The PDK used here is IHP SG13G2 with a modified .lib file: the timing, capacitance and power values were changed, while the .lef, .gds and wire RC files are unchanged. All results below are for the modified .lib, and differ from what the original PDK gives.

[src/rtl/tick_gen_multi.sv]
// Multi-channel programmable tick / clock-enable generator.
// Each channel divides clk by a runtime divisor, emitting a pulse or a 50% square wave.
module tick_gen_multi #(
  parameter int N_CH        = 4,
  parameter int CNT_W       = 16,
  parameter int DEFAULT_DIV = 50000
) (
  input  logic              clk,
  input  logic              rst,
  input  logic [N_CH-1:0]   en,
  input  logic              sync,
  input  logic              cfg_wr,
  input  logic [3:0]        cfg_ch,
  input  logic [CNT_W-1:0]  cfg_div,
  input  logic              cfg_mode,
  output logic [N_CH-1:0]   tick,
  output logic [N_CH-1:0]   pend
);

  localparam logic [CNT_W-1:0] DEF_DIV = CNT_W'(DEFAULT_DIV);

  genvar gi;
  generate
    for (gi = 0; gi < N_CH; gi++) begin : g_ch
      logic [CNT_W-1:0] r_cnt;
      logic [CNT_W-1:0] r_div;
      logic [CNT_W-1:0] r_sh_div;
      logic             r_mode;
      logic             r_sh_mode;
      logic             r_pend;
      logic             r_tick;
      logic             r_run;

      logic             w_sel;
      logic             w_stopped;
      logic             w_wrap;
      logic [CNT_W-1:0] w_div_m1;
      logic [CNT_W-1:0] w_next_div;
      logic             w_next_mode;

      assign w_sel       = cfg_wr && (cfg_ch == 4'(gi));
      assign w_stopped   = (r_div == '0);
      assign w_div_m1    = r_div - CNT_W'(1);
      // r_run delays counting by one edge so the first wrap lands D edges after enable
      assign w_wrap      = en[gi] && r_run && !w_stopped && (r_cnt == w_div_m1);
      assign w_next_div  = r_pend ? r_sh_div  : r_div;
      assign w_next_mode = r_pend ? r_sh_mode : r_mode;

      always_ff @(posedge clk) begin
        if (rst) begin
          r_cnt     <= '0;
          r_div     <= DEF_DIV;
          r_sh_div  <= DEF_DIV;
          r_mode    <= 1'b0;
          r_sh_mode <= 1'b0;
          r_pend    <= 1'b0;
          r_tick    <= 1'b0;
          r_run     <= 1'b0;
        end else if (!en[gi]) begin
          r_cnt  <= '0;
          r_tick <= 1'b0;
          r_run  <= 1'b0;
          r_pend <= 1'b0;
          if (w_sel) begin
            r_div     <= cfg_div;
            r_mode    <= cfg_mode;
            r_sh_div  <= cfg_div;
            r_sh_mode <= cfg_mode;
          end else begin
            r_div  <= w_next_div;
            r_mode <= w_next_mode;
          end
        end else if (sync) begin
          r_cnt  <= '0;
          r_tick <= 1'b0;
          r_run  <= 1'b1;
          r_pend <= 1'b0;
          if (w_sel) begin
            r_div     <= cfg_div;
            r_mode    <= cfg_mode;
            r_sh_div  <= cfg_div;
            r_sh_mode <= cfg_mode;
          end else begin
            r_div  <= w_next_div;
            r_mode <= w_next_mode;
          end
        end else if (w_wrap) begin
          r_cnt  <= '0;
          r_div  <= w_next_div;
          r_mode <= w_next_mode;
          // a mode switch restarts the output at phase 0 instead of emitting an edge
          if (w_next_mode != r_mode) begin
            r_tick <= 1'b0;
          end else if (r_mode) begin
            r_tick <= ~r_tick;
          end else begin
            r_tick <= 1'b1;
          end
          if (w_sel) begin
            r_sh_div  <= cfg_div;
            r_sh_mode <= cfg_mode;
            r_pend    <= 1'b1;
          end else begin
            r_pend <= 1'b0;
          end
        end else begin
          r_run <= 1'b1;
          if (r_run && !w_stopped) begin
            r_cnt <= r_cnt + CNT_W'(1);
          end
          r_tick <= (r_mode && !w_stopped) ? r_tick : 1'b0;
          if (w_sel) begin
            r_sh_div  <= cfg_div;
            r_sh_mode <= cfg_mode;
            r_pend    <= 1'b1;
          end
        end
      end

      assign tick[gi] = r_tick;
      assign pend[gi] = r_pend;
    end
  endgenerate

endmodule

[config.mk]
export PLATFORM = ihp-sg13g2
export DESIGN_NAME = tick_gen_multi
export DESIGN_NICKNAME = d
export VERILOG_FILES = /design/src/rtl/tick_gen_multi.sv
export SDC_FILE = /design/constraint.sdc
export NUM_CORES = 1
export LEC_CHECK = 0
export BUFFER_PORTS_ARGS = -buffer_cell sg13g2_buf_4
export CAP_MARGIN = 15
export CORE_UTILIZATION = 45
export CTS_CLUSTER_DIAMETER = 200
export DETAILED_ROUTE_END_ITERATION = 8
export LIB_FILES = /design/modified/sg13g2_stdcell_typ_1p20V_25C.lib
export SLEW_MARGIN = 10
export SYNTH_ARGS = -nofsm -noshare
export SYNTH_HDL_FRONTEND = slang
export SYNTH_SLANG_ARGS = --single-unit
[constraint.sdc]
create_clock -name clk -period 3.7 [get_ports clk]
set_input_delay 0.555 -clock clk [delete_from_list [all_inputs] [get_ports clk]]
set_output_delay 0.555 -clock clk [all_outputs]
set_load 0.01 [all_outputs]
[ihp-sg13g2_excerpts/config.mk]
# Excerpt of ihp-sg13g2/config.mk
# A value set with ?= is a default, which the design's own settings replace.
export DONT_USE_CELLS += \
sg13g2_lgcp_1 \
sg13g2_sighold \
sg13g2_slgcp_1 \
sg13g2_dfrbp_2
export MIN_ROUTING_LAYER    ?= Metal2
export MAX_ROUTING_LAYER    ?= Metal5
[ihp-sg13g2_excerpts/tech.lef]
# Excerpt of ihp-sg13g2/lef/sg13g2_tech.lef
LAYER Metal1
  TYPE ROUTING ;
  DIRECTION HORIZONTAL ;
  PITCH 0.42 ;
  WIDTH 0.16 ;
END Metal1
LAYER Metal2
  TYPE ROUTING ;
  DIRECTION VERTICAL ;
  PITCH 0.48 ;
  WIDTH 0.20 ;
END Metal2
LAYER Metal3
  TYPE ROUTING ;
  DIRECTION HORIZONTAL ;
  PITCH 0.42 ;
  WIDTH 0.20 ;
END Metal3
LAYER Metal4
  TYPE ROUTING ;
  DIRECTION VERTICAL ;
  PITCH 0.48 ;
  WIDTH 0.20 ;
END Metal4
LAYER Metal5
  TYPE ROUTING ;
  DIRECTION HORIZONTAL ;
  PITCH 0.42 ;
  WIDTH 0.20 ;
END Metal5
# Excerpt of ihp-sg13g2/lef/sg13g2_stdcell.lef
SITE CoreSite
  CLASS CORE ;
  SIZE 0.48 BY 3.78 ;
END CoreSite
[ihp-sg13g2_excerpts/setRC.tcl]
# Excerpt of ihp-sg13g2/setRC.tcl
# Resistance in kohm and capacitance in pF, per um of wire. Final timing uses extracted values instead.
set_layer_rc -layer Metal2 -resistance 2.53519E-03 -capacitance 1.69121E-04
set_layer_rc -layer Metal3 -resistance 1.54329E-03 -capacitance 1.82832E-04
set_layer_rc -layer Metal4 -resistance 6.31424E-04 -capacitance 1.66454E-04
set_layer_rc -layer Metal5 -resistance 6.84051E-04 -capacitance 8.57431E-05
set_wire_rc -signal -resistance 2.07259E-03 -capacitance 1.73072E-04
set_wire_rc -clock -resistance 2.48603E-03 -capacitance 1.44812E-04
[ihp-sg13g2_excerpts/modified/cells.lib]
/* modified .lib: these are not the original PDK's values */
/* An excerpt, not the whole library; the values are the modified ones that the flow read. Cells:
   for some kinds of gate, the type with the most instances after synthesis of the first run. It
   also covers part of the worst setup path after layout of the first run. Delay tables are given
   for some arcs of that path, cut to the rows and columns near its slews and loads. The other
   tables are samples, cut to their first index points. Everything else is left out. */
/* /design/modified/sg13g2_stdcell_typ_1p20V_25C.lib (modified) */
library (sg13g2_stdcell_typ_1p20V_25C) {
  delay_model : table_lookup;
  capacitive_load_unit (1,pf);
  leakage_power_unit : "1pW";
  time_unit : "1ns";
  voltage_unit : "1V";
  nom_voltage : 1.2;
  power_lut_template (POWER_7x7ds1) {
    variable_1 : input_transition_time;
    variable_2 : total_output_net_capacitance;
  }
  lu_table_template (TIMING_DELAY_7x7ds1) {
    variable_1 : input_net_transition;
    variable_2 : total_output_net_capacitance;
  }
  power_lut_template (passive_POWER_7x1ds1) {
    variable_1 : input_transition_time;
  }
  cell (sg13g2_a21oi_1) {
    area : 9.072;
    cell_leakage_power : 228.954;
    pin (Y) {
      direction : "output";
      function : "!((A1*A2)+B1)";
      max_capacitance : 0.3;
      timing () {
        related_pin : "A1";
        timing_sense : negative_unate;
        timing_type : combinational;
        cell_rise (TIMING_DELAY_7x7ds1) {
          index_1 ("0.0186, 0.0966, 0.174");
          index_2 ("0.001, 0.0234, 0.039");
          values ( \
            "0.0633288, 0.241249, 0.362794", \
            "0.0980745, 0.285069, 0.407186", \
            "0.117094, 0.32191, 0.445581" \
          );
        }
      }
    }
    pin (A1) {
      direction : "input";
      capacitance : 0.00301392;
    }
    pin (A2) {
      direction : "input";
      capacitance : 0.00304949;
    }
    pin (B1) {
      direction : "input";
      capacitance : 0.00287829;
    }
  }
  cell (sg13g2_and2_1) {
    area : 9.072;
    cell_leakage_power : 184.397;
    pin (X) {
      direction : "output";
      function : "(A*B)";
      max_capacitance : 0.3;
      timing () {
        related_pin : "A";
        timing_sense : positive_unate;
        timing_type : combinational;
        cell_rise (TIMING_DELAY_7x7ds1) {
          index_1 ("0.0186, 0.0966, 0.174");
          index_2 ("0.001, 0.0234, 0.039");
          values ( \
            "0.078231, 0.159397, 0.210966", \
            "0.116215, 0.198529, 0.250009", \
            "0.141141, 0.22443, 0.276177" \
          );
        }
      }
    }
    pin (A) {
      direction : "input";
      capacitance : 0.00277139;
    }
    pin (B) {
      direction : "input";
      capacitance : 0.00276437;
    }
  }
  cell (sg13g2_buf_1) {
    area : 7.2576;
    cell_leakage_power : 207.396;
    pin (X) {
      direction : "output";
      function : "A";
      max_capacitance : 0.3;
      timing () {
        related_pin : "A";
        timing_sense : positive_unate;
        timing_type : combinational;
        cell_rise (TIMING_DELAY_7x7ds1) {
          index_1 ("0.0966, 0.174, 0.3294, 0.6408");
          index_2 ("0.001, 0.0234, 0.039");
          values ( \
            "0.121142, 0.217873, 0.281598", \
            "0.15153, 0.249337, 0.312941", \
            "0.194046, 0.295948, 0.359432", \
            "0.251202, 0.363552, 0.426491" \
          );
        }
      }
    }
    pin (A) {
      direction : "input";
      capacitance : 0.00264817;
    }
  }
  cell (sg13g2_dfrbpq_1) {
    area : 48.9888;
    cell_leakage_power : 673.881;
    pin (Q) {
      direction : "output";
      function : "IQ";
      max_capacitance : 0.3;
      timing () {
        related_pin : "CLK";
        timing_sense : non_unate;
        timing_type : rising_edge;
        cell_fall (TIMING_DELAY_7x7ds1) {
          index_1 ("0.0186, 0.0966");
          index_2 ("0.001, 0.0234");
          values ( \
            "0.174342, 0.236303", \
            "0.21684, 0.278944" \
          );
        }
      }
    }
    pin (CLK) {
      direction : "input";
      capacitance : 0.00324053;
      internal_power () {
        rise_power (passive_POWER_7x1ds1) {
          index_1 ("0.0186, 0.0966");
          values ( \
            "0.0104945, 0.0101275" \
          );
        }
      }
    }
    pin (D) {
      direction : "input";
      capacitance : 0.00166096;
    }
    pin (RESET_B) {
      direction : "input";
      capacitance : 0.00595139;
    }
    ff (IQ,IQN) {
      clear : "RESET_B'";
      clocked_on : "CLK";
      next_state : "D";
    }
  }
  cell (sg13g2_inv_1) {
    area : 5.4432;
    cell_leakage_power : 63.6332;
    pin (Y) {
      direction : "output";
      function : "!(A)";
      max_capacitance : 0.3;
      timing () {
        related_pin : "A";
        timing_sense : negative_unate;
        timing_type : combinational;
        cell_rise (TIMING_DELAY_7x7ds1) {
          index_1 ("0.0186, 0.0966, 0.174");
          index_2 ("0.001, 0.0234, 0.039");
          values ( \
            "0.0324922, 0.134137, 0.202456", \
            "0.0629368, 0.201259, 0.2723", \
            "0.0781457, 0.254427, 0.333754" \
          );
        }
      }
    }
    pin (A) {
      direction : "input";
      capacitance : 0.00298215;
    }
  }
  cell (sg13g2_mux2_1) {
    area : 18.144;
    cell_leakage_power : 428.63;
    pin (X) {
      direction : "output";
      function : "(!S*A0)+(S*A1)";
      max_capacitance : 0.3;
      timing () {
        related_pin : "A0";
        timing_sense : positive_unate;
        timing_type : combinational;
        cell_rise (TIMING_DELAY_7x7ds1) {
          index_1 ("0.0186, 0.0966");
          index_2 ("0.001, 0.0234");
          values ( \
            "0.0863164, 0.163473", \
            "0.125117, 0.202637" \
          );
        }
      }
      internal_power () {
        related_pin : "S";
        rise_power (POWER_7x7ds1) {
          index_1 ("0.0186, 0.0966, 0.174");
          index_2 ("0.001, 0.0234, 0.039");
          values ( \
            "0.0106198, 0.0110651, 0.0110973", \
            "0.010513, 0.0109357, 0.011004", \
            "0.0104764, 0.0108163, 0.0108884" \
          );
        }
      }
    }
    pin (A0) {
      direction : "input";
      capacitance : 0.00241908;
    }
    pin (A1) {
      direction : "input";
      capacitance : 0.00250961;
    }
    pin (S) {
      direction : "input";
      capacitance : 0.00439377;
    }
  }
  cell (sg13g2_nand2_1) {
    area : 7.2576;
    cell_leakage_power : 85.3079;
    pin (Y) {
      direction : "output";
      function : "!(A*B)";
      max_capacitance : 0.3;
      timing () {
        related_pin : "A";
        timing_sense : negative_unate;
        timing_type : combinational;
        cell_fall (TIMING_DELAY_7x7ds1) {
          index_1 ("0.0966, 0.174, 0.3294");
          index_2 ("0.001, 0.0234");
          values ( \
            "0.0989813, 0.30967", \
            "0.122995, 0.37624", \
            "0.155835, 0.48088" \
          );
        }
      }
      internal_power () {
        related_pin : "B";
        rise_power (POWER_7x7ds1) {
          index_1 ("0.0186, 0.0966, 0.174");
          index_2 ("0.001, 0.0234, 0.039");
          values ( \
            "0.00270459, 0.00290915, 0.00287493", \
            "0.00249308, 0.00272041, 0.00272762", \
            "0.00265438, 0.00263491, 0.00268636" \
          );
        }
      }
    }
    pin (A) {
      direction : "input";
      capacitance : 0.00291479;
    }
    pin (B) {
      direction : "input";
      capacitance : 0.0030079;
    }
  }
  cell (sg13g2_nor2_1) {
    area : 7.2576;
    cell_leakage_power : 140.97;
    pin (Y) {
      direction : "output";
      function : "!(A+B)";
      max_capacitance : 0.3;
    }
    pin (A) {
      direction : "input";
      capacitance : 0.00279743;
    }
    pin (B) {
      direction : "input";
      capacitance : 0.00268554;
    }
  }
  cell (sg13g2_nor4_2) {
    area : 21.7728;
    pin (Y) {
      direction : "output";
      function : "!(A+B+C+D)";
      max_capacitance : 0.6;
      timing () {
        related_pin : "A";
        timing_sense : negative_unate;
        timing_type : combinational;
        cell_rise (TIMING_DELAY_7x7ds1) {
          index_1 ("0.0186, 0.0966");
          index_2 ("0.001, 0.0468");
          values ( \
            "0.205727, 0.714311", \
            "0.252821, 0.762422" \
          );
        }
      }
    }
    pin (A) {
      direction : "input";
      capacitance : 0.00529817;
    }
    pin (B) {
      direction : "input";
      capacitance : 0.00525979;
    }
    pin (C) {
      direction : "input";
      capacitance : 0.0052183;
    }
    pin (D) {
      direction : "input";
      capacitance : 0.00509125;
    }
  }
  cell (sg13g2_o21ai_1) {
    area : 9.072;
    cell_leakage_power : 125.374;
    pin (Y) {
      direction : "output";
      function : "!((A1+A2)*B1)";
      max_capacitance : 0.3;
      timing () {
        related_pin : "A2";
        timing_sense : negative_unate;
        timing_type : combinational;
        cell_rise (TIMING_DELAY_7x7ds1) {
          index_1 ("0.3294, 0.6408");
          index_2 ("0.001, 0.0234, 0.039");
          values ( \
            "0.225471, 0.572932, 0.759626", \
            "0.297123, 0.741303, 0.962357" \
          );
        }
      }
    }
    pin (A1) {
      direction : "input";
      capacitance : 0.00313554;
    }
    pin (A2) {
      direction : "input";
      capacitance : 0.00310676;
    }
    pin (B1) {
      direction : "input";
      capacitance : 0.00298496;
    }
  }
  cell (sg13g2_or2_1) {
    area : 9.072;
    cell_leakage_power : 209.109;
    pin (X) {
      direction : "output";
      function : "(A+B)";
      max_capacitance : 0.3;
    }
    pin (A) {
      direction : "input";
      capacitance : 0.00229594;
    }
    pin (B) {
      direction : "input";
      capacitance : 0.00213632;
    }
  }
  cell (sg13g2_or4_1) {
    area : 14.5152;
    pin (X) {
      direction : "output";
      function : "(A+B+C+D)";
      max_capacitance : 0.3;
      timing () {
        related_pin : "C";
        timing_sense : positive_unate;
        timing_type : combinational;
        cell_rise (TIMING_DELAY_7x7ds1) {
          index_1 ("0.174, 0.3294");
          index_2 ("0.001, 0.0234");
          values ( \
            "0.150875, 0.231611", \
            "0.194975, 0.279113" \
          );
        }
      }
    }
    pin (A) {
      direction : "input";
      capacitance : 0.0024067;
    }
    pin (B) {
      direction : "input";
      capacitance : 0.00232235;
    }
    pin (C) {
      direction : "input";
      capacitance : 0.00229188;
    }
    pin (D) {
      direction : "input";
      capacitance : 0.00221553;
    }
  }
  cell (sg13g2_tiehi) {
    area : 7.2576;
    cell_leakage_power : 108.003;
    pin (L_HI) {
      direction : "output";
      function : "1";
    }
  }
  cell (sg13g2_xnor2_1) {
    area : 14.5152;
    cell_leakage_power : 259.04;
    pin (Y) {
      direction : "output";
      function : "!(A^B)";
      max_capacitance : 0.3;
      timing () {
        related_pin : "A";
        timing_sense : non_unate;
        timing_type : combinational;
        cell_rise (TIMING_DELAY_7x7ds1) {
          index_1 ("0.0186, 0.0966");
          index_2 ("0.001, 0.0234");
          values ( \
            "0.0739787, 0.253524", \
            "0.111435, 0.297273" \
          );
        }
      }
    }
    pin (A) {
      direction : "input";
      capacitance : 0.00719589;
    }
    pin (B) {
      direction : "input";
      capacitance : 0.00651304;
    }
  }
}
# results with the modified .lib
* Yosys cells after proc, flatten, opt, wreduce, memory -nomap -nowiden
Index checks and enable logic that the tools add are counted.
Storage, ports and cells: flip-flop bits (word level) 212, input port bits 29, output and inout bits 8, logic and storage cells 196
Operators by class: $add $sub $neg 8, equality and inequality tests 23, multiplexer cells 76, bitwise gates (word level) 8, reduce and logical (&&, ||, !) cells 49
Operators with widths (count):
- $mux W16 | 20
- $add A16 B1 Y16 const B | 4
- $eq A16 B16 Y1 | 4
- $logic_not A16 Y1 | 4
- $sub A16 B1 Y16 const B | 4
- $mux W1 | 56
- $logic_and A1 B1 Y1 | 24
- $ne A2 B2 Y1 const B | 8
- $reduce_or A4 Y1 | 4
- $ne A3 B1 Y1 const B | 4
- $reduce_or A3 Y1 | 4
- $eq A4 B2 Y1 const B | 2
- $not A1 Y1 | 8
- $reduce_bool A2 Y1 | 4
- $reduce_or A2 Y1 | 4
- $eq A4 B1 Y1 const B | 1
- $logic_not A1 Y1 | 4
- $logic_not A4 Y1 | 1
- $ne A1 B1 Y1 | 4

* Longest topological paths before layout
Gate-level depths: netlist of the first run.
word-level depth 7, mapped depth 12, mapped depth without buffers 7

* Worst setup path after synthesis of the first run
OpenSTA, ideal clock, no wires.
path kind input -> register, start point input port cfg_ch[2], end point register g_ch[3].r_div[10], library setup time 136 ps, data arrival time 2689 ps, required time 3564 ps, slack 875 ps, stages 11, buffers on the path 4, cell sequence nor2_1 -> nand4_1 -> buf_1 -> nor2_1 -> buf_1 -> nor2_1 -> nor3_1 -> a21oi_1 -> buf_2 -> buf_2 -> mux2_1
On the way: cells in the longest elaborated chain, start to end 5
Ends and longest elaborated chain:
- start, declared | line 13 | input logic [3:0] cfg_ch,
- $eq A4 B2 Y1 * | line 41 | assign w_sel = cfg_wr && (cfg_ch == 4'(gi));
- $logic_and A1 B1 Y1 * | line 41
- $mux W16 * | line 64, 78
- $mux W16 | line 73 | end else if (sync) begin
- $mux W16 * | line 59 | end else if (!en[gi]) begin
- end signal, assigned | line 65 | r_div <= cfg_div;
- end signal, assigned | line 70 | r_div <= w_next_div;
- end signal, assigned | line 79 | r_div <= cfg_div;
- end, declared | line 26 | logic [CNT_W-1:0] r_div;
Every way passes the cells marked *; elsewhere a longest branch is shown, timed or not. A chain may end at the register's enable or synchronous reset.

* Worst setup path after layout of the first run
start point register g_ch[3].r_div[0], end point register g_ch[3].r_cnt[12]
On the way: cells in the longest elaborated chain, start to end 5, elaborated cells between the ends (all ways) 8, classes of those cells add/sub (1); eq/ne (1); reduce/logical (6)
Ends and longest elaborated chain:
- parallel branches: the longest is 5 deep, another holds $sub A16 B1 Y16
- end signal, assigned | line 109 | r_cnt <= r_cnt + CNT_W'(1);
- end, declared | line 25 | logic [CNT_W-1:0] r_cnt;
Parallel ways; which one is timed is not known.

* Use of the excerpt's cells after synthesis of the first run
Instances and area:
- dfrbpq_1 | count 212, area 10385.6 um^2
- nand2_1 | count 207, area 1502.3 um^2
- mux2_1 | count 117, area 2122.8 um^2
- a21oi_1 | count 109, area 988.8 um^2
- buf_1 | count 106, area 769.3 um^2
- nor2_1 | count 106, area 769.3 um^2
- or2_1 | count 68, area 616.9 um^2
- xnor2_1 | count 60, area 870.9 um^2
- inv_1 | count 25, area 136.1 um^2
- and2_1 | count 18, area 163.3 um^2
- o21ai_1 | count 17, area 154.2 um^2
- or4_1 | count 11, area 159.7 um^2
- nor4_2 | count 8, area 174.2 um^2
- tiehi | count 1, area 7.3 um^2
- other types (22) | count 437, area 4895.0 um^2
- all cells | count 1502, area 23715.8 um^2

* Slew, load and delay along the final worst setup path of the first run
With extracted wires. A load is pins plus wire; the timer also models wire resistance, so a delay can differ from the table's value at that load.
Launch: path kind register -> register, clock arrival at the launching flip-flop 0.5043 ns
Arc by arc:
- dfrbpq_1 | arc CLK -> Q, edge in and out rise -> fall, wire delay to the input 0.0000 ns, input slew 0.0432 ns, load 0.0200 pF, cell delay 0.2403 ns, arrival at the output 0.7445 ns
- nor4_2 | arc A -> Y, edge in and out fall -> rise, wire delay to the input 0.0001 ns, input slew 0.0780 ns, load 0.0160 pF, cell delay 0.4081 ns, arrival at the output 1.1527 ns
- buf_1 | arc A -> X, edge in and out rise -> rise, wire delay to the input 0.0002 ns, input slew 0.3519 ns, load 0.0289 pF, cell delay 0.3228 ns, arrival at the output 1.4757 ns
- nand2_1 | arc A -> Y, edge in and out rise -> fall, wire delay to the input 0.0003 ns, input slew 0.1829 ns, load 0.0154 pF, cell delay 0.2906 ns, arrival at the output 1.7667 ns
- nor4_1 | arc B -> Y, edge in and out fall -> rise, wire delay to the input 0.0001 ns, input slew 0.2677 ns, load 0.0048 pF, cell delay 0.3967 ns, arrival at the output 2.1635 ns
- or4_1 | arc C -> X, edge in and out rise -> rise, wire delay to the input 0.0001 ns, input slew 0.2890 ns, load 0.0076 pF, cell delay 0.2079 ns, arrival at the output 2.3715 ns
- nand4_1 | arc A -> Y, edge in and out rise -> fall, wire delay to the input 0.0001 ns, input slew 0.0565 ns, load 0.0192 pF, cell delay 0.4070 ns, arrival at the output 2.7786 ns
- o21ai_1 | arc A2 -> Y, edge in and out fall -> rise, wire delay to the input 0.0003 ns, input slew 0.4678 ns, load 0.0056 pF, cell delay 0.3378 ns, arrival at the output 3.1167 ns
- buf_2 | arc A -> X, edge in and out rise -> rise, wire delay to the input 0.0001 ns, input slew 0.2507 ns, load 0.0274 pF, cell delay 0.2596 ns, arrival at the output 3.3764 ns
- buf_1 | arc A -> X, edge in and out rise -> rise, wire delay to the input 0.0009 ns, input slew 0.1037 ns, load 0.0216 pF, cell delay 0.2129 ns, arrival at the output 3.5902 ns
- nor2_1 | arc A -> Y, edge in and out rise -> fall, wire delay to the input 0.0001 ns, input slew 0.1399 ns, load 0.0041 pF, cell delay 0.1322 ns, arrival at the output 3.7225 ns
End of the path: data arrival time 3.7225 ns, required time 4.0479 ns, slack 0.3254 ns

# results with the modified .lib
==> impl_metrics.json, run 1 <==
{
  "drt_iter0_markers": 600,
  "fp.dieH_um": 264.6,
  "num_io_pins": 37,
  "final_cell_area_um2": 26810,
  "dieWidth_um": 264.6,
  "start_kind": "register",
  "slew_headroom": 0.6770,
  "netlist_area_um2": 23720,
  "cts-hold-fix-buffers": 0,
  "grt_pass1_vias": 10270,
  "yosys-top-cells-count": "dfrbpq_1 (212), nand2_1 (207), mux2_1 (117), a21oi_1 (109)",
  "cts-htree-levels": 2,
  "route.layer.metal2.wl_um": 22120,
  "die_area_um2": 70000,
  "nFillCells": 2953,
  "synth.distinct_cells": 36,
  "hold_viol": 0,
  "drt_first_pass_iters": 5,
  "holdCritPathClass": "input port to register",
  "area.sequential_um2": 10390,
  "worst_slack_ps": 325.4,
  "port_buffers": 36,
  "power.switching_mw": 0.8641,
  "fmax_mhz": 296.3,
  "ys.flop_type": "dfrbpq_1",
  "cts_buffer_depth": 3,
  "clkPwrFrac": 0.452,
  "synth.area.top_cells": "dfrbpq_1 (44%), mux2_1 (9.0%), nand2_1 (6.3%)",
  "grt_util_all_layers": 0.07747,
  "ys_seq_elements": 212,
  "initial_core_util": 0.4567,
  "p_per_area_nw_per_um2": 209.5,
  "finalWirelength_um": 40900,
  "place_worst_setup_slack_ps": 168.8,
  "dp.final_hpwl_um": 31440,
  "avgSynthCellArea_um2": 15.79,
  "clk_latency_ps": 510,
  "ys_warn_count": 1,
  "vias_per_cell": 5.772,
  "multi_input_area_um2": 12040,
  "grt_max_degree": 9,
  "syn_to_final_growth_pct": 13.06,
  "synth_top_area_cell": "dfrbpq_1",
  "worst_slew_pin_slew_ps": 809.9,
  "finalSetupViolCount": 0,
  "grt_pass1_wl_um": 65280,
  "ys_seq_area_frac": 0.4379,
  "root_buffer": "buf_8",
  "place_congestion": 0.4514,
  "drc_errors": 0,
  "worst_ep_required_time_ps": 4050,
  "metal4_length_um": 1052,
  "p_sw_frac": 0.1539,
  "worstPathArrival_ps": 3720,
  "layout.nets": 1791,
  "antenna_found_initial": 0,
  "yosysMostFrequentCell": "dfrbpq_1",
  "intPower_mw": 4.749,
  "drive_above_1_share": 0.05505,
  "cts.sinks": 212,
  "p_seq_frac": 0.515,
  "synth_top_area_frac": 0.4379,
  "fin_crit_sh": 0.9121,
  "path_class": "register to register",
  "metal3_length_um": 17720,
  "cap_viol_max_count": 0,
  "num_vias": 10170,
  "rows": 60,
  "post_drt_wl_per_cell_um": 23.21,
  "clk_pin_slew_ps": 40,
  "core_um2": 51930,
  "fin_crit_ps": 3375,
  "cts_tree": "built",
  "p_leak_nw": 3051,
  "status": "finished, final reports clean",
  "irDropWorstVdd_v": 0.005039,
  "power.total_mw": 5.616,
  "crit_fanout": 7,
  "antenna_left": 0,
  "fin_skew_ps": 13.39,
  "taps": 0,
  "drv_fanout": 0,
  "fin_setup_tns_ps": 0,
  "comb_power_share": 0.033,
  "dpl_cell_area_um2": 25390,
  "grt.overflow.total": 0,
  "cts_made_buffers": 32,
  "drv_slew": 0,
  "syn_inst": 1502,
  "cts_resized": 0,
  "critPathCaptureType": "register",
  "cts_setup_buffers": 0,
  "diodes": 0
}
## cells in the final DEF, fill, tap and decap left out, types with 36 or more instances in the layout
| cell type | instances |
|---|---|
| dfrbpq_1 | 212 |
| buf_4 | 36 |
| nor2_1 | 106 |
| nand2_1 | 207 |
| mux2_1 | 117 |
| nand3_1 | 81 |
| xor2_1 | 51 |
| buf_1 | 104 |
| xnor2_1 | 60 |
| tiehi | 212 |
| nor2b_1 | 78 |
| or2_1 | 68 |
| a21oi_1 | 109 |
## worst paths after layout
check / from / endpoint / slack (ps) / cells after the start
min reg2reg: g_ch[2].r_sh_div[11] / g_ch[2].r_sh_div[11] / 410 / 2
max reg2reg: g_ch[3].r_div[0] / g_ch[3].r_cnt[12] / 330 / 10
min: en[2] / g_ch[2].r_run / 310 / 2
max: g_ch[3].r_div[0] / g_ch[3].r_cnt[12] / 330 / 10
## kinds of logic after synthesis
logic type	count (synthesis)	share of synthesized area
xor+xnor	111	0.06794
mux	117	0.08951
flops	212	0.4379
buf+inv	154	0.05409
other cells	1	0.0003060
simple gates	753	0.2863
compound gates	154	0.06395
## flip-flops by register name (all words and copies together) (netlist names)
name / flops
g_ch.r_cnt: 64
g_ch.r_div: 64
g_ch.r_sh_div: 64
g_ch.r_mode: 4
g_ch.r_pend: 4
g_ch.r_run: 4
g_ch.r_sh_mode: 4
g_ch.r_tick: 4
## routing by layer
metal   GRT usage  part of all wire  up-vias
Metal1          -                 -     5549
Metal2     0.1921              0.54     4451
Metal3     0.1235              0.43      170
Metal4  0.0008635             0.026        0
Metal5          0                 0        -
## worst max-delay path: stages (launching register included)
cell and delay (ps):
dfrbpq_1 240, nor4_2 410, buf_1 320, nand2_1 290, nor4_1 400, or4_1 210
nand4_1 410, o21ai_1 340, buf_2 260, buf_1 210, nor2_1 130
## stage by stage
stage | util | std cells | hold slack [ps]
2_1_floorplan | - | 1713 | 368.6
5_1_grt | 0.5164 | 1762 | 279.8
3_3_place_gp | 0.4889 | 1725 | 381.6
6_report | 0.5164 | 1762 | 312.6
3_5_place_dp | 0.4889 | 1725 | 388.6
4_1_cts | 0.5159 | 1759 | 284.7
## final cells by class
cell class,count,area share
multi-input cells,1135,0.4490
flip-flops and latches,212,0.3873
tie cells,212,0.05738
clock buffers,33,0.05177
repair buffers,144,0.04899
inverters,25,0.005075
clock inverters,1,0.0004060
## power groups by stage
stage / sequential (mW) / clock, mW / combinational, mW
floorplan: 2.93 / 0 / 0.130
global placement: 2.93 / 0 / 0.183
detailed placement: 2.93 / 0 / 0.184
CTS: 2.89 / 2.57 / 0.185
global route: 2.89 / 2.65 / 0.209
finish: 2.89 / 2.54 / 0.187
No activity file was read; power rests on OpenSTA's default activity.
==> run 2, diff against run 1 <==
==> constraint.sdc (replaced) <==
create_clock -name clk -period 3.73 [get_ports clk]
set_input_delay 0.5595 -clock clk [delete_from_list [all_inputs] [get_ports clk]]
set_output_delay 0.5595 -clock clk [all_outputs]
set_load 0.01 [all_outputs]
# results with the modified .lib
==> impl_metrics.json, run 2 (same netlist as run 1, synthesis figures left out) <==
{
  "grt_pass1_vias": 10380,
  "rows": 60,
  "dpl_cell_area_um2": 25400,
  "fin_crit_ps": 3333,
  "slew_headroom": 0.6861,
  "antenna_found_initial": 0,
  "crit_top_cell": "buf_1",
  "die_area_um2": 70000,
  "drt_iter0_markers": 565,
  "drt_first_pass_iters": 4,
  "cts_resized": 0,
  "hold_viol": 0,
  "top_regs": "g_ch.r_cnt: 64 flops, g_ch.r_div: 64 flops, g_ch.r_sh_div: 64 flops",
  "place_congestion": 0.4461,
  "final_cell_mix": "dfrbpq_1 (212), tiehi (212), nand2_1 (207), mux2_1 (117), a21oi_1 (109)",
  "final_cell_area_um2": 26800,
  "clk_latency_ps": 510,
  "vias_per_cell": 5.781,
  "core_um2": 51930,
  "worst_slew_pin_slew_ps": 787.2,
  "cts_made_buffers": 32,
  "num_io_pins": 37,
  "p_per_area_nw_per_um2": 207.7,
  "grt_util_all_layers": 0.07754,
  "path_class": "register to register",
  "worst_slack_ps": 396.7,
  "drive_above_1_share": 0.05344,
  "clk_pin_slew_ps": 40,
  "num_vias": 10170,
  "drv_fanout": 0,
  "p_leak_nw": 3041,
  "holdCritStartpoint": "en[2]",
  "nFillCells": 2961,
  "initial_core_util": 0.4567,
  "drc_errors": 0,
  "ff2ff_path_depth": 9,
  "fin_skew_ps": 7.265,
  "cts-hold-fix-buffers": 0,
  "critPathCaptureType": "register",
  "whs_path_depth": 2,
  "layout.nets": 1788,
  "taps": 0,
  "dp_cells": 1725,
  "irDropWorstVdd_v": 0.003761,
  "finalWirelength_um": 40940,
  "cts_tree": "built",
  "worst_ep_required_time_ps": 4080,
  "antenna_left": 0,
  "grt_setup_unrepaired": "false",
  "cap_viol_max_count": 0,
  "post-route-util": 0.5161,
  "slowest_delay_ps": 460,
  "finalNonFillerCells": 1759,
  "fin_setup_tns_ps": 0,
  "status": "finished, final reports clean",
  "min_delay_worst_endpoint": "g_ch[2].r_run",
  "fp.dieH_um": 264.6,
  "cp.buffers_inverters": 2,
  "crit_chain": "nor4_2, buf_1, nand4_1, nor4_1, nor3_1, or2_1, o21ai_1, buf_1, nor2_1",
  "metal4_length_um": 806,
  "reg2reg_to": "g_ch[3].r_cnt[12]",
  "crit_slowest_cell": "o21ai_1",
  "path_depth": 9,
  "place_worst_setup_slack_ps": 398.7,
  "diodes": 0,
  "cts_setup_buffers": 0,
  "start_kind": "register",
  "finalSetupViolCount": 0,
  "grt.overflow.total": 0,
  "worstPathArrival_ps": 3680,
  "grt_max_degree": 9,
  "r2r_slack_ps": 400,
  "drv_slew": 0,
  "syn_to_final_growth_pct": 13.01,
  "post_drt_wl_per_cell_um": 23.28,
  "fmax_mhz": 300.0,
  "cts_buffer_depth": 3,
  "multi_input_area_um2": 12040,
  "route.layer.metal2.wl_um": 22440,
  "r2r-start": "g_ch[3].r_div[1]",
  "cts-htree-levels": 2,
  "area.sequential_um2": 10390,
  "path_delay_family": "simple AND/OR/NAND/NOR gates",
  "root_buffer": "buf_8",
  "grt_pass1_wl_um": 65680,
  "holdCritPathClass": "input port to register",
  "dieWidth_um": 264.6,
  "dp.final_hpwl_um": 31730,
  "crit_fanout": 7,
  "fin_crit_sh": 0.8937,
  "metal3_length_um": 17690,
  "port_buffers": 36,
  "cts.sinks": 212
}
==> run 2: cell count changes in the layout (fill, tap and decap cells not counted), sizes merged <==
cell	previous run	this run
buf	177	174
==> run 2: layout make-up <==
class	instances	area share
timing repair buffer	141	0.04854
multi-input combinational	1135	0.4493
clock buffer	33	0.05179
inverter	25	0.005078
clock inverter	1	0.0004062
tie	212	0.05741
sequential	212	0.3875
==> run 2: worst max path at each step <==
stage                                start           endpoint  slack [ps]
after CTS                 g_ch[3].r_div[1]  g_ch[3].r_cnt[12]         380
after floorplan                  cfg_ch[2]  g_ch[3].r_div[10]         900
after global routing      g_ch[3].r_div[0]  g_ch[3].r_cnt[12]          90
after detailed placement  g_ch[3].r_div[0]  g_ch[3].r_cnt[13]         400
after global placement    g_ch[2].r_div[6]  g_ch[2].r_cnt[15]         470
final                     g_ch[3].r_div[1]  g_ch[3].r_cnt[12]         400
==> run 2: power breakdown <==
| part | switching (mW) | total [mW] | internal (mW) |
|---|---|---|---|
| Combinational | 0.112 | 0.188 | 0.0760 |
| Clock | 0.732 | 2.51 | 1.77 |
| Sequential | 0.00894 | 2.87 | 2.86 |
| Total | 0.853 | 5.57 | 4.71 |
==> run 2: metrics by stage <==
stage,hold WS [ps],power (mW)
final,326.7,5.567
after detailed placement,387.3,3.095
after floorplan,368.6,3.034
after global placement,380.9,3.093
after CTS,297.2,5.603
after global routing,283.3,5.713
==> run 2: worst reg2reg max path, delay by kind of cell (launching register included) <==
kind	cells	stage delay [ps]
compound gates	1	460
simple gates	6	1840
flops	1	260
buf+inv	2	630
==> run 2: metal layers <==
layer	share of wire	GRT usage	vias to the layer above
Metal5	0	0	-
Metal4	0.020	0.0004934	0
Metal3	0.43	0.1233	124
Metal2	0.55	0.1931	4512
Metal1	-	-	5533
==> run 3, diff against run 2 <==
--- a/config.mk
+++ b/config.mk
@@ -8,8 +8,10 @@
 export BUFFER_PORTS_ARGS = -buffer_cell sg13g2_buf_4
 export CAP_MARGIN = 15
 export CORE_UTILIZATION = 45
+export CTS_BUF_LIST = sg13g2_buf_8
 export CTS_CLUSTER_DIAMETER = 200
 export DETAILED_ROUTE_END_ITERATION = 8
+export GPL_TIMING_DRIVEN = 0
 export LIB_FILES = /design/modified/sg13g2_stdcell_typ_1p20V_25C.lib
 export SLEW_MARGIN = 10
 export SYNTH_ARGS = -nofsm -noshare
# results with the modified .lib
==> impl_metrics.json, run 3 (same netlist as run 1, synthesis figures left out) <==
{
  "grt.overflow.total": 0,
  "worstPathArrival_ps": 3760,
  "post_drt_wl_per_cell_um": 26.44,
  "metal3_length_um": 20090,
  "finalNonFillerCells": 1844,
  "cts_buffer_depth": 3,
  "num_io_pins": 37,
  "crit_slowest_cell": "nand4_1",
  "slew_headroom": 0.6461,
  "p_sw_frac": 0.1673,
  "dp_cells": 1794,
  "fin_skew_ps": 12.72,
  "power.switching_mw": 0.7842,
  "status": "finished, final reports clean",
  "final_cell_mix": "dfrbpq_1 (212), tiehi (212), nand2_1 (206), buf_1 (178), mux2_1 (117)",
  "nFillCells": 3015,
  "drt_iter0_markers": 679,
  "layout.nets": 1873,
  "die_area_um2": 70000,
  "root_buffer": "buf_8",
  "fmax_mhz": 289.7,
  "p_seq_frac": 0.611,
  "crit_chain": "nor4_2, buf_2, buf_2, nand4_1, buf_1, nor4_2, nor3_1, or2_1, buf_1, o21ai_1, buf_2, buf_8, buf_1, nor2_1",
  "fin_crit_sh": 0.9255,
  "slowest_delay_ps": 320,
  "route.layer.metal2.wl_um": 26580,
  "initial_core_util": 0.4567,
  "rows": 60,
  "worst_slack_ps": 278.1,
  "port_buffers": 18,
  "ff2ff_path_depth": 14,
  "cts_made_buffers": 32,
  "grt_util_all_layers": 0.09182,
  "hold_viol": 0,
  "cap_viol_max_count": 0,
  "top_regs": "g_ch.r_cnt: 64 flops, g_ch.r_div: 64 flops, g_ch.r_sh_div: 64 flops",
  "cts_tree": "built",
  "antenna_found_initial": 0,
  "reg2reg_to": "g_ch[3].r_cnt[7]",
  "metal4_length_um": 2066,
  "clk_pin_slew_ps": 60,
  "drc_errors": 0,
  "comb_power_share": 0.044,
  "p_per_area_nw_per_um2": 174.2,
  "r2r_slack_ps": 280,
  "fin_crit_ps": 3452,
  "grt_pass1_vias": 10910,
  "place_congestion": 0.4454,
  "core_um2": 51930,
  "syn_to_final_growth_pct": 13.48,
  "antenna_left": 0,
  "path_class": "register to register",
  "drt_first_pass_iters": 5,
  "r2r-start": "g_ch[3].r_div[0]",
  "irDropWorstVdd_v": 0.008488,
  "holdCritPathClass": "input port to register",
  "start_kind": "register",
  "drv_fanout": 0,
  "cts-htree-levels": 2,
  "power.total_mw": 4.687,
  "worst_ep_required_time_ps": 4030,
  "drv_slew": 0,
  "final_cell_area_um2": 26910,
  "whs_path_depth": 2,
  "dp.final_hpwl_um": 37540,
  "grt_pass1_wl_um": 75270,
  "finalSetupViolCount": 0,
  "dpl_cell_area_um2": 25970,
  "worst_slew_pin_slew_ps": 887.5,
  "grt_max_degree": 9,
  "intPower_mw": 3.900,
  "cts-hold-fix-buffers": 0,
  "vias_per_cell": 5.898,
  "cts.sinks": 212,
  "min_delay_worst_endpoint": "g_ch[2].r_run",
  "p_leak_nw": 3002,
  "diodes": 0,
  "clkPwrFrac": 0.345,
  "drive_above_1_share": 0.05911,
  "critPathCaptureType": "register",
  "place_worst_setup_slack_ps": -252.2,
  "finalWirelength_um": 48760,
  "holdCritStartpoint": "en[2]",
  "taps": 0,
  "num_vias": 10880,
  "fp.dieH_um": 264.6,
  "dieWidth_um": 264.6,
  "crit_fanout": 8,
  "clk_latency_ps": 460
}
## run 3: cell count changes in the layout (fill, tap and decap cells not counted)
cell	change
nand2_2	+1
nand2_1	-1
nor2_1	-1
buf_1	+74
buf_2	+17
buf_4	-11
buf_16	-26
nor4_1	-2
nor4_2	+2
nor2_2	+1
buf_8	+31
## run 3: area by class of cell
type | count | area (um^2) | area share
buffer | 128 | 1139 | 0.04234
clock buffer | 33 | 778.4 | 0.02892
clock inverter | 1 | 10.89 | 0.0004045
inverter | 25 | 136.1 | 0.005056
multi-input combinational | 1135 | 12070 | 0.4485
sequential | 212 | 10390 | 0.3859
tie | 212 | 1539 | 0.05717
timing repair buffer | 98 | 854.6 | 0.03175
## run 3: metal layers
layer | vias up | share of wire | global-route usage
Metal2 | 4869 | 0.55 | 0.2385
Metal5 | - | 0.00051 | 0
Metal3 | 283 | 0.41 | 0.1365
Metal1 | 5718 | - | -
Metal4 | 6 | 0.042 | 0.002591
## run 3: what timing repair did
action,in CTS,in global routing
setup buffers,4,13
resized for setup,0,9
pin swaps,2,5
setup endpoints to repair,32,54
cloned,0,0
hold endpoints to repair,0,0
## run 3: worst max path at each step
stage | startpoint | to | slack, ps | cells past startpoint
5_1_grt | g_ch[3].r_div[6] | g_ch[3].r_cnt[8] | -40 | 12
3_5_place_dp | cfg_ch[2] | g_ch[0].r_div[3] | -250 | 14
4_1_cts | g_ch[3].r_div[0] | g_ch[3].r_cnt[11] | 160 | 13
2_1_floorplan | cfg_ch[2] | g_ch[3].r_div[10] | 900 | 11
3_3_place_gp | cfg_ch[2] | g_ch[1].r_div[13] | 160 | 10
6_report | g_ch[3].r_div[0] | g_ch[3].r_cnt[7] | 280 | 14
## run 3: worst max-delay path, delay by kind of cell, from the launching register on
family	cells	cell delay, ps
AOI/OAI and AO/OA	1	250
buffers and inverters	7	1410
DFF	1	250
and+or+nand+nor	6	1400
## run 3: power groups by stage
stage | clock (mW) | combinational (mW) | sequential, mW
floorplan | 0 | 0.129 | 2.91
global placement | 0 | 0.187 | 2.91
detailed placement | 0 | 0.201 | 2.91
CTS | 1.63 | 0.202 | 2.86
global route | 1.72 | 0.227 | 2.86
finish | 1.62 | 0.206 | 2.86
## run 3: per-stage QoR
stage          setup TNS (ps)    util  hold slack (ps)
6_report                    0  0.5183            365.5
5_1_grt                -107.1  0.5183            323.7
4_1_cts                     0  0.5158            335.7
3_5_place_dp            -5660  0.5000            387.0
3_3_place_gp                0  0.4912            383.1
2_1_floorplan               0       -            368.6
